===== src/rtl/uart_receiver_sipo.sv =====
// Oversampling UART receiver: start detect, mid-bit sampling, MSB-first shift,
// parity/stop checking, and a one-cycle rx_done strobe per received byte.
module uart_receiver_sipo #(
  parameter int FIFO_WIDTH = 8,
  parameter int OVERSAMPLE = 16,
  parameter int PARITY_ODD = 0
) (
  input  logic                  Rx_clk,
  input  logic                  rst,
  input  logic                  rx,
  output logic [FIFO_WIDTH-1:0] dout,
  output logic                  rx_done,
  output logic                  parity_err,
  output logic                  frame_err,
  output logic                  rx_busy
);

  localparam int TICK_W = $clog2(OVERSAMPLE);
  localparam int BIT_W  = $clog2(FIFO_WIDTH + 1);
  localparam logic [TICK_W-1:0] TICK_MID = TICK_W'(OVERSAMPLE / 2 - 1);
  localparam logic [TICK_W-1:0] TICK_END = TICK_W'(OVERSAMPLE - 1);
  localparam logic [BIT_W-1:0]  BIT_LAST = BIT_W'(FIFO_WIDTH - 1);

  typedef enum logic [2:0] {IDLE, START, DATA, PARITY, STOP} state_t;

  state_t                  state_q, state_d;
  logic                    rx_meta_q, rx_s_q;
  logic [TICK_W-1:0]       tick_q, tick_d;
  logic [BIT_W-1:0]        bitcnt_q, bitcnt_d;
  logic                    armed_q, armed_d;
  logic [FIFO_WIDTH-1:0]   shreg_q, shreg_d;
  logic                    par_bit_q, par_bit_d;
  logic [FIFO_WIDTH-1:0]   dout_q, dout_d;
  logic                    rx_done_q, rx_done_d;
  logic                    parity_err_q, parity_err_d;
  logic                    frame_err_q, frame_err_d;

  function automatic logic calc_parity_err(input logic [FIFO_WIDTH-1:0] data,
                                           input logic par);
    return (^data) ^ par ^ (PARITY_ODD != 0);
  endfunction

  // Synchronizer flops reset to the idle line level so reset never looks like a start bit.
  always_ff @(posedge Rx_clk or posedge rst) begin
    if (rst) begin
      rx_meta_q    <= 1'b1;
      rx_s_q       <= 1'b1;
      state_q      <= IDLE;
      tick_q       <= '0;
      bitcnt_q     <= '0;
      armed_q      <= 1'b1;
      dout_q       <= '0;
      rx_done_q    <= 1'b0;
      parity_err_q <= 1'b0;
      frame_err_q  <= 1'b0;
    end else begin
      rx_meta_q    <= rx;
      rx_s_q       <= rx_meta_q;
      state_q      <= state_d;
      tick_q       <= tick_d;
      bitcnt_q     <= bitcnt_d;
      armed_q      <= armed_d;
      dout_q       <= dout_d;
      rx_done_q    <= rx_done_d;
      parity_err_q <= parity_err_d;
      frame_err_q  <= frame_err_d;
    end
  end

  always_ff @(posedge Rx_clk) begin
    shreg_q   <= shreg_d;
    par_bit_q <= par_bit_d;
  end

  always_comb begin
    state_d      = state_q;
    tick_d       = tick_q + 1'b1;
    bitcnt_d     = bitcnt_q;
    armed_d      = armed_q;
    shreg_d      = shreg_q;
    par_bit_d    = par_bit_q;
    dout_d       = dout_q;
    rx_done_d    = 1'b0;
    parity_err_d = parity_err_q;
    frame_err_d  = frame_err_q;
    unique case (state_q)
      IDLE: begin
        tick_d = '0;
        if (rx_s_q) begin
          armed_d = 1'b1;
        end else if (armed_q) begin
          state_d = START;
        end
      end
      START: begin
        if (tick_q == TICK_MID) begin
          tick_d = '0;
          if (!rx_s_q) begin
            state_d  = DATA;
            bitcnt_d = '0;
          end else begin
            state_d = IDLE;
          end
        end
      end
      DATA: begin
        if (tick_q == TICK_END) begin
          tick_d   = '0;
          shreg_d  = {shreg_q[FIFO_WIDTH-2:0], rx_s_q};
          bitcnt_d = bitcnt_q + 1'b1;
          if (bitcnt_q == BIT_LAST) begin
            state_d = PARITY;
          end
        end
      end
      PARITY: begin
        if (tick_q == TICK_END) begin
          tick_d    = '0;
          par_bit_d = rx_s_q;
          state_d   = STOP;
        end
      end
      STOP: begin
        // A low stop bit disarms start detection until the line has been seen high.
        if (tick_q == TICK_END) begin
          tick_d       = '0;
          dout_d       = shreg_q;
          rx_done_d    = 1'b1;
          parity_err_d = calc_parity_err(shreg_q, par_bit_q);
          frame_err_d  = ~rx_s_q;
          armed_d      = rx_s_q;
          state_d      = IDLE;
        end
      end
      default: state_d = IDLE;
    endcase
  end

  assign dout       = dout_q;
  assign rx_done    = rx_done_q;
  assign parity_err = parity_err_q;
  assign frame_err  = frame_err_q;
  assign rx_busy    = (state_q != IDLE);

endmodule

===== config.mk =====
export PLATFORM = ihp-sg13g2
export DESIGN_NAME = uart_receiver_sipo
export DESIGN_NICKNAME = d
export VERILOG_FILES = /design/src/rtl/uart_receiver_sipo.sv
export SDC_FILE = /design/constraint.sdc
export NUM_CORES = 1
export LEC_CHECK = 0
export BUFFER_PORTS_ARGS = -buffer_cell sg13g2_buf_2
export CAP_MARGIN = 10
export CELL_PAD_IN_SITES_DETAIL_PLACEMENT = 2
export CELL_PAD_IN_SITES_GLOBAL_PLACEMENT = 2
export CORE_ASPECT_RATIO = 0.6
export CORE_MARGIN = 25
export CORE_UTILIZATION = 42
export CTS_BUF_LIST = sg13g2_buf_16
export CTS_CLUSTER_DIAMETER = 200
export DETAILED_ROUTE_END_ITERATION = 16
export HOLD_SLACK_MARGIN = 0.12
export MAX_ROUTING_LAYER = Metal4
export PLACE_DENSITY = 0.88
export SLEW_MARGIN = 20
export SYNTH_ARGS = -nofsm -noshare
export SYNTH_HDL_FRONTEND = slang
export SYNTH_SLANG_ARGS = --single-unit

===== constraint.sdc =====
create_clock -name Rx_clk -period 1.4 [get_ports Rx_clk]
set_input_delay 0.35 -clock Rx_clk [delete_from_list [all_inputs] [get_ports Rx_clk]]
set_output_delay 0.35 -clock Rx_clk [all_outputs]
set_load 0.005 [all_outputs]

Word-level counts from Yosys, hierarchy flattened

Cells that the tools add are included.

Register bits: 34
Input port bits: 3
Output and inout bits: 12

Add/subtract/negate cells: 2
Equal/unequal tests: 16
Mux-type cells: 21
Bitwise operators: 2
Reduce and logical (&&, ||, !) cells: 12

Operator list:

| cell                | count |
|---|---|
| $mux 3              | 7 |
| $mux 4              | 5 |
| $ne 2x2->1 const B  | 9 |
| $pmux 3 s5          | 1 |
| $pmux 4 s3          | 1 |
| $add 4x1->4 const B | 2 |
| $eq 4x3->1 const B  | 2 |
| $pmux 4 s2          | 1 |
| $reduce_xor 8->1    | 1 |
| $reduce_and 7->1    | 1 |
| $eq 3x2->1 const B  | 2 |
| $reduce_and 2->1    | 3 |
| $eq 4x4->1 const B  | 1 |
| $mux 1              | 4 |
| $reduce_and 4->1    | 1 |
| $reduce_bool 2->1   | 2 |
| $eq 3x1->1 const B  | 1 |
| $eq 3x3->1 const B  | 1 |
| $logic_not 3->1     | 1 |
| $reduce_and 3->1    | 1 |
| $reduce_bool 3->1   | 1 |
| $reduce_or 3->1     | 1 |
| $mux 2              | 1 |
| $pmux 1 s2          | 1 |
| other kinds (2)     | 2 |

Depth between registers and ports, before layout

Gate-level depths: netlist (run 1).

Depth in word-level cells: 4
Gate-level depth with buffers: 7

Worst setup path before layout (run 1)

No wires, ideal clock.

Path kind: reg-to-reg
Start: register tick_q[0]
End: register dout_q[2] (netlist: dout[2])
Library setup time: 122 ps
Arrival time: 890 ps
Required time: 1278 ps
Slack: 388 ps
Stages on the path, launching flop included: 7
Clock period less this slack: 1012 ps
Path through: dfrbpq_1 and3_2 and2_2 and2_2 buf_8 buf_16 mux2_1

Longest elaborated chain between the ends: 2

RTL lines:

| what                              | line | text |
|---|---|---|
| start, declared                   | 28   | `logic [TICK_W-1:0] tick_q, tick_d;` |
| start signal, assigned            | 60   | `tick_q <= tick_d;` |
| $eq 4x4->1                        | 125  | `if (tick_q == TICK_END) begin` |
| $reduce_and 2->1 (no source line) | n/a  |  |
| end signal, assigned              | 63   | `dout_q <= dout_d;` |
| end, declared                     | 33   | `logic [FIFO_WIDTH-1:0] dout_q, dout_d;` |

No other way between the ends.
A chain may end at the register's enable or synchronous reset.

Worst setup path in the final report (run 1)

Start: register state_q[1]
End: register bitcnt_q[1]

Longest elaborated chain between the ends: 3

RTL lines:

| what                                                                    | line | text |
|---|---|---|
| start, declared                                                         | 26   | `state_t state_q, state_d;` |
| start signal, assigned                                                  | 59   | `state_q <= state_d;` |
| $eq 3x1->1 / $eq 3x2->1 (equally long branches)                         | 86   | `unique case (state_q)` |
| $ne 2x2->1 (no source line) / $reduce_bool 2->1 (equally long branches) | n/a  |  |
| $reduce_and 4->1 (no source line)                                       | n/a  |  |
| end signal, assigned                                                    | 61   | `bitcnt_q <= bitcnt_d;` |
| end, declared                                                           | 29   | `logic [BIT_W-1:0] bitcnt_q, bitcnt_d;` |

Parallel ways exist; a longest one is shown, timed or not.

==> results of run 1 <==
sequential cells by signal, summed over array words and instances, names as in the netlist:
signal	cells
dout	8
shreg_q	8
tick_q	4
rx_meta_q	1
bitcnt_q	4
parity_err	1
rx_done	1
par_bit_q	1
rx_s_q	1
frame_err	1
armed_q	1
state_q	3
metal layers:
metal,part of all wire (%),vias to the layer above,track usage (%)
Metal1,-,538,-
Metal2,54,478,11.7
Metal3,46,2,7.43
Metal4,0.037,0,0
Metal5,0,-,-
area by class of cell:
class | instances | area [um^2] | share of cell area (%)
sequential | 34 | 1670 | 48.8
multi-input combinational | 83 | 1010 | 29.5
clock buffer | 9 | 408 | 12.0
timing repair buffer | 22 | 191 | 5.58
tie | 9 | 65.3 | 1.91
inverter | 8 | 43.5 | 1.28
clock inverter | 6 | 32.7 | 0.956
cells in the final DEF (no fill, tap or decap), drive strengths merged:
cell	netlist	final
nand3	5	5
and2	2	2
nand2	7	7
tiehi	1	9
dfrbpq	34	34
nand2b	3	3
nor2	9	9
inv	8	14
and4	1	1
a21oi	4	4
or2	1	1
a21o	1	1
a221oi	1	1
nor4	1	1
nor2b	4	4
nor3	2	2
buf	5	31
xnor2	9	9
and3	1	1
or3	1	1
mux2	18	18
o21ai	8	8
a22oi	1	1
xor2	3	3
nand3b	1	1
kinds of logic after synthesis:
family / share of synthesized area [%]
simple gates: 12.4
flops: 58.5
mux: 11.5
compound gates: 5.16
buf+inv: 6.11
xor+xnor: 6.11
other cells: 0.255
worst max-delay path: stages, from the launching register on:
cell and delay [ns]:
dfrbpq_1 0.27, buf_2 0.15, nor2b_2 0.12, a22oi_1 0.07, or3_1 0.21, nor4_1 0.16, nand2b_1 0.10
power by group:
part | switching (uW) | internal [uW] | total [uW]
combinational | 183 | 165 | 348
clock | 351 | 945 | 1300
sequential | 114 | 1490 | 1600
total | 648 | 2600 | 3250
worst min-delay path by stage:
stage	start	to	slack, ns	cells past startpoint
after detailed placement	rx_meta_q$_DFF_PP1_	rx_s_q$_DFF_PP1_	0.19	0
final	rx_meta_q$_DFF_PP1_	rx_s_q$_DFF_PP1_	0.19	0
after global placement	rx_meta_q$_DFF_PP1_	rx_s_q$_DFF_PP1_	0.19	0
after CTS	rx_meta_q$_DFF_PP1_	rx_s_q$_DFF_PP1_	0.19	0
after floorplan	rx_meta_q$_DFF_PP1_	rx_s_q$_DFF_PP1_	0.18	0
after global routing	rx_meta_q$_DFF_PP1_	rx_s_q$_DFF_PP1_	0.20	0
repair_timing:
action / 4_1_cts / 5_1_grt
setup endpoints to repair: 0 / 1
hold endpoints to repair: 0 / 0
gates resized for setup: 0 / 1
through the flow:
step	instances	total power (uW)	hold WS [ns]
2_1_floorplan	139	1890	0.184
3_3_place_gp	156	1920	0.186
3_5_place_dp	156	1950	0.188
4_1_cts	171	3260	0.194
5_1_grt	171	3380	0.203
6_report	171	3250	0.193
==> metrics, run 1 <==
status=finished, final reports clean; Critical R2R Launch=state_q[1]$_DFFE_PP0P_; number of well taps=0; clock-pin slew on the worst setup and hold paths=0.02 ns; Final #Nets=between 150 and 200; Total Wirelength=approximately 5400 um; WP data required=~1.4 ns; TritonCTS buffer count=9; Pleak=approximately 0.21 uW; global-route wire length before repair=slightly below 9000 um; worst slack at placement=~0.22 ns; GP Congestion=0.591; Clock Sinks=34; Starting Density=44.6%; CP Max Fanout=7; CTS tree=done; ant diodes=0; total gr overflow=0; cell area power density=between 900 and 1000 nW/um^2; clock latency on the worst-skew pair=approximately 0.16 ns; vias in the first global route=approximately 1200; Reg2Reg Depth=6; Metal4 wire len=~2 um; hold buffers post-CTS=0; Synth area leader=dfrbpq_1; Max Buffers Root-to-Sink=2; max-fanout violation count=0; startpoint types=register; Synth area leaders=dfrbpq_1 (58%), mux2_1 (11%), xnor2_1 (4.6%), o21ai_1 (2.5%), buf_8 (2.5%); FF-to-FF End=bitcnt_q[1]$_DFFE_PP0P_; Distinct cells, synth=31; Util after Layout=roughly 53%; Die Wd=approximately 160 um; Final Setup Violations=0; Routed Metal3 length=~2500 um; Final TNS setup=0 ns; Tcrit/Tclk final=between 80% and 90%; P&R area growth vs syn=19.9%; Max-slew headroom=between 90% and 100%; first drt pass iteration count=4; Seq cells post-synth=34; most instantiated cells after synthesis=dfrbpq_1 (34), mux2_1 (17), xnor2_1 (9); placed cell areas=between 2000 and 3000 um^2; unrepaired setup endpoints after global routing=no; num rows=16; Seq/Total Area, Yosys=58.5%; CORE AREA=between 6000 and 7000 um^2; R2R Setup Slk=roughly 0.19 ns; crit path to=bitcnt_q[1]$_DFFE_PP0P_; DR vias/cell=a little under 6; Slew Limit Fails=0; Yosys top cell area share=58.5%; die area=~18000 um^2; First DRT Iteration DRCs=between 60 and 70; initial antenna violation count=0; final hold vios=0; Syn Area/Cell=21.7 um^2; Routed Antenna Nets=0; vias=~1000; Worst setup EP type=register; largest net degree at the start of global routing=9; maximum clock frequency=a little over 800 MHz; wire length per cell=31.6 um; # Max-Cap Violations=0; WP data arrival=between 1 and 1.5 ns; HP Class=register to register; Die Ht=around 110 um; Critical Path Start=state_q[1]$_DFFE_PP0P_; Post-Syn Area=roughly 2800 um^2; Cells after Synth=between 100 and 150; H-Tree Depth=3; # DRC=0; dpl hpwl=between 4000 and 5000 um; most numerous cell in the Yosys netlist=dfrbpq_1; Tot GR Track Use=6.49%; Post-synth top flop=dfrbpq_1; clock root cell=buf_16; wire length on Metal2=a little under 3000 um; Port Buffers=14; share of cells above drive strength 1=20.5%; Final WS setup=approximately 0.19 ns; min Tclk post-route=1.21 ns; Setup CP Type=register to register; IO Pins=15; Tightest Pin Transition=approximately 0.22 ns; Setup Skew=about 0.0032 ns; post-route cell area=~3400 um^2; fillers=about 370; postcts setup bufs=0; Ys Warns=1; VDD IR max=0.0101 V
Note: power is estimated with default switching activity, not from simulation.
==> inputs of run 2 (changes only) <==
- CORE_ASPECT_RATIO: 0.6 -> default
- CORE_MARGIN: 25 -> default
- PLACE_DENSITY: 0.88 -> default
- PLACE_DENSITY_LB_ADDON: default -> 0.1
==> metrics, run 2 (same netlist as run 1, synthesis figures left out) <==
status=finished, final reports clean; most common cell after layout, fill and taps aside=dfrbpq_1; num rows=21; max incr delay on CP=approximately 0.23 ns; Final WS setup=approximately 0.13 ns; cell area power density=about 950 nW/um^2; slowest stage cell, crit path=nor3_1; total gr overflow=0; Die Wd=117 um; Starting Density=between 40% and 50%; unrepaired setup endpoints after global routing=no; share of cells above drive strength 1=between 10% and 20%; Setup CP Type=register to output port; vias in the first global route=about 1100; Tightest Pin Transition=about 0.24 ns; placed cell areas=a little under 3000 um^2; Pleak=around 0.22 uW; post-route cell area=around 3400 um^2; CP Max Fanout=8; Total Wirelength=4340 um; HP Class=register to register; clock latency on the worst-skew pair=0.16 ns; Routed Metal3 length=1740 um; CTS tree=done; delay-heaviest family, CP=buffers and inverters; Worst setup EP type=output port; hold buffers post-CTS=0; P&R area growth vs syn=19.6%; Worst Min Path Start=rx_meta_q$_DFF_PP1_; Slew Limit Fails=0; H-Tree Depth=3; Clock Sinks=34; clock root cell=buf_16; initial antenna violation count=0; wire length on Metal2=2570 um; Critical Path Start=state_q[1]$_DFFE_PP0P_; largest net degree at the start of global routing=9; Placed Cells incl. Taps=156; global-route wire length before repair=roughly 7300 um; First DRT Iteration DRCs=42; final hold vios=0; Tot GR Track Use=under 10%; ant diodes=0; WP data arrival=between 0.9 and 1 ns; first drt pass iteration count=4; worst path bufs/invs=3; maximum clock frequency=between 700 and 800 MHz; die area=~14000 um^2; Power Total=roughly 3200 uW; Port Buffers=14; Final Setup Violations=0; critical-path cell list=buf_1 -> nor3_1 -> inv_1 -> buf_2; VDD IR max=roughly 0.0071 V; worst slack at placement=0.222 ns; min Tclk post-route=1.27 ns; Max Buffers Root-to-Sink=2; GP Congestion=roughly 0.53; wire length per cell=approximately 25 um; TritonCTS buffer count=9; DR vias/cell=5.81; postcts setup bufs=0; vias=993; Critical R2R Launch=state_q[1]$_DFFE_PP0P_; post-cts sizing count=0; max-fanout violation count=0; commonest cells after routing, fill and taps aside=dfrbpq_1 (34), mux2_1 (17), buf_2 (16); Metal4 wire len=~32 um; Final #Nets=170; number of well taps=0; clock-pin slew on the worst setup and hold paths=around 0.02 ns; # Max-Cap Violations=0; CORE AREA=around 6500 um^2; Setup Skew=roughly 0.0041 ns; Routed Antenna Nets=0; # DRC=0; WP data required=approximately 1.1 ns; dpl hpwl=roughly 3200 um; Die Ht=117 um; fin cells=~170; Final TNS setup=0 ns; Tcrit/Tclk final=between 90% and 100%; Max-slew headroom=about nine tenths; IO Pins=15; startpoint types=register
==> run 2: changes by cell type in the layout (fill, tap and decap cells not counted) <==
cell and change:
buf_1 +1, buf_2 -1, nor3_1 +1, nor3_2 -1
==> run 2: where the power goes <==
group          switching (uW)  internal (uW)
clock                     348            945
combinational             194            164
sequential               93.2           1490
==> run 2: through the flow <==
step           hold WS [ns]  util [%]
2_1_floorplan         0.184         -
4_1_cts               0.195      52.3
6_report              0.193      52.3
3_5_place_dp          0.192      45.5
5_1_grt               0.196      52.3
3_3_place_gp          0.184      45.5
==> run 2: final cells by class <==
cell class / instances / area, um^2
inverters: 8 / 43.5
repair buffers: 22 / 189
flip-flops and latches: 34 / 1670
multi-input cells: 83 / 1000
fillers: 381 / 3110
clock buffers: 9 / 408
clock inverters: 6 / 32.7
tie cells: 9 / 65.3
==> run 2: final timing paths <==
check,cells after the start,slack [ns],to
min reg2reg,0,0.19,rx_s_q$_DFF_PP1_
min in group asynchronous,2,0.52,dout[2]$_DFFE_PP0P_
max in group asynchronous,3,0.57,tick_q[1]$_DFF_PP0_
min,0,0.19,rx_s_q$_DFF_PP1_
max reg2reg,6,0.20,bitcnt_q[1]$_DFFE_PP0P_
max,4,0.13,rx_busy
==> run 2: metal layers <==
metal / share of wire [%] / vias to the layer above / global-route usage, %
Metal4: 0.74 / 0 / 0
Metal5: 0 / - / -
Metal3: 40 / 3 / 6.61
Metal1: - / 536 / -
Metal2: 59 / 454 / 13.8
==> run 2: worst reg2reg max path, stage by stage, from the launching register on <==
cell and delay, ns:
dfrbpq_1 0.18, buf_1 0.17, nor2b_2 0.17, a22oi_1 0.07, or3_1 0.22, nor4_1 0.16
nand2b_1 0.10
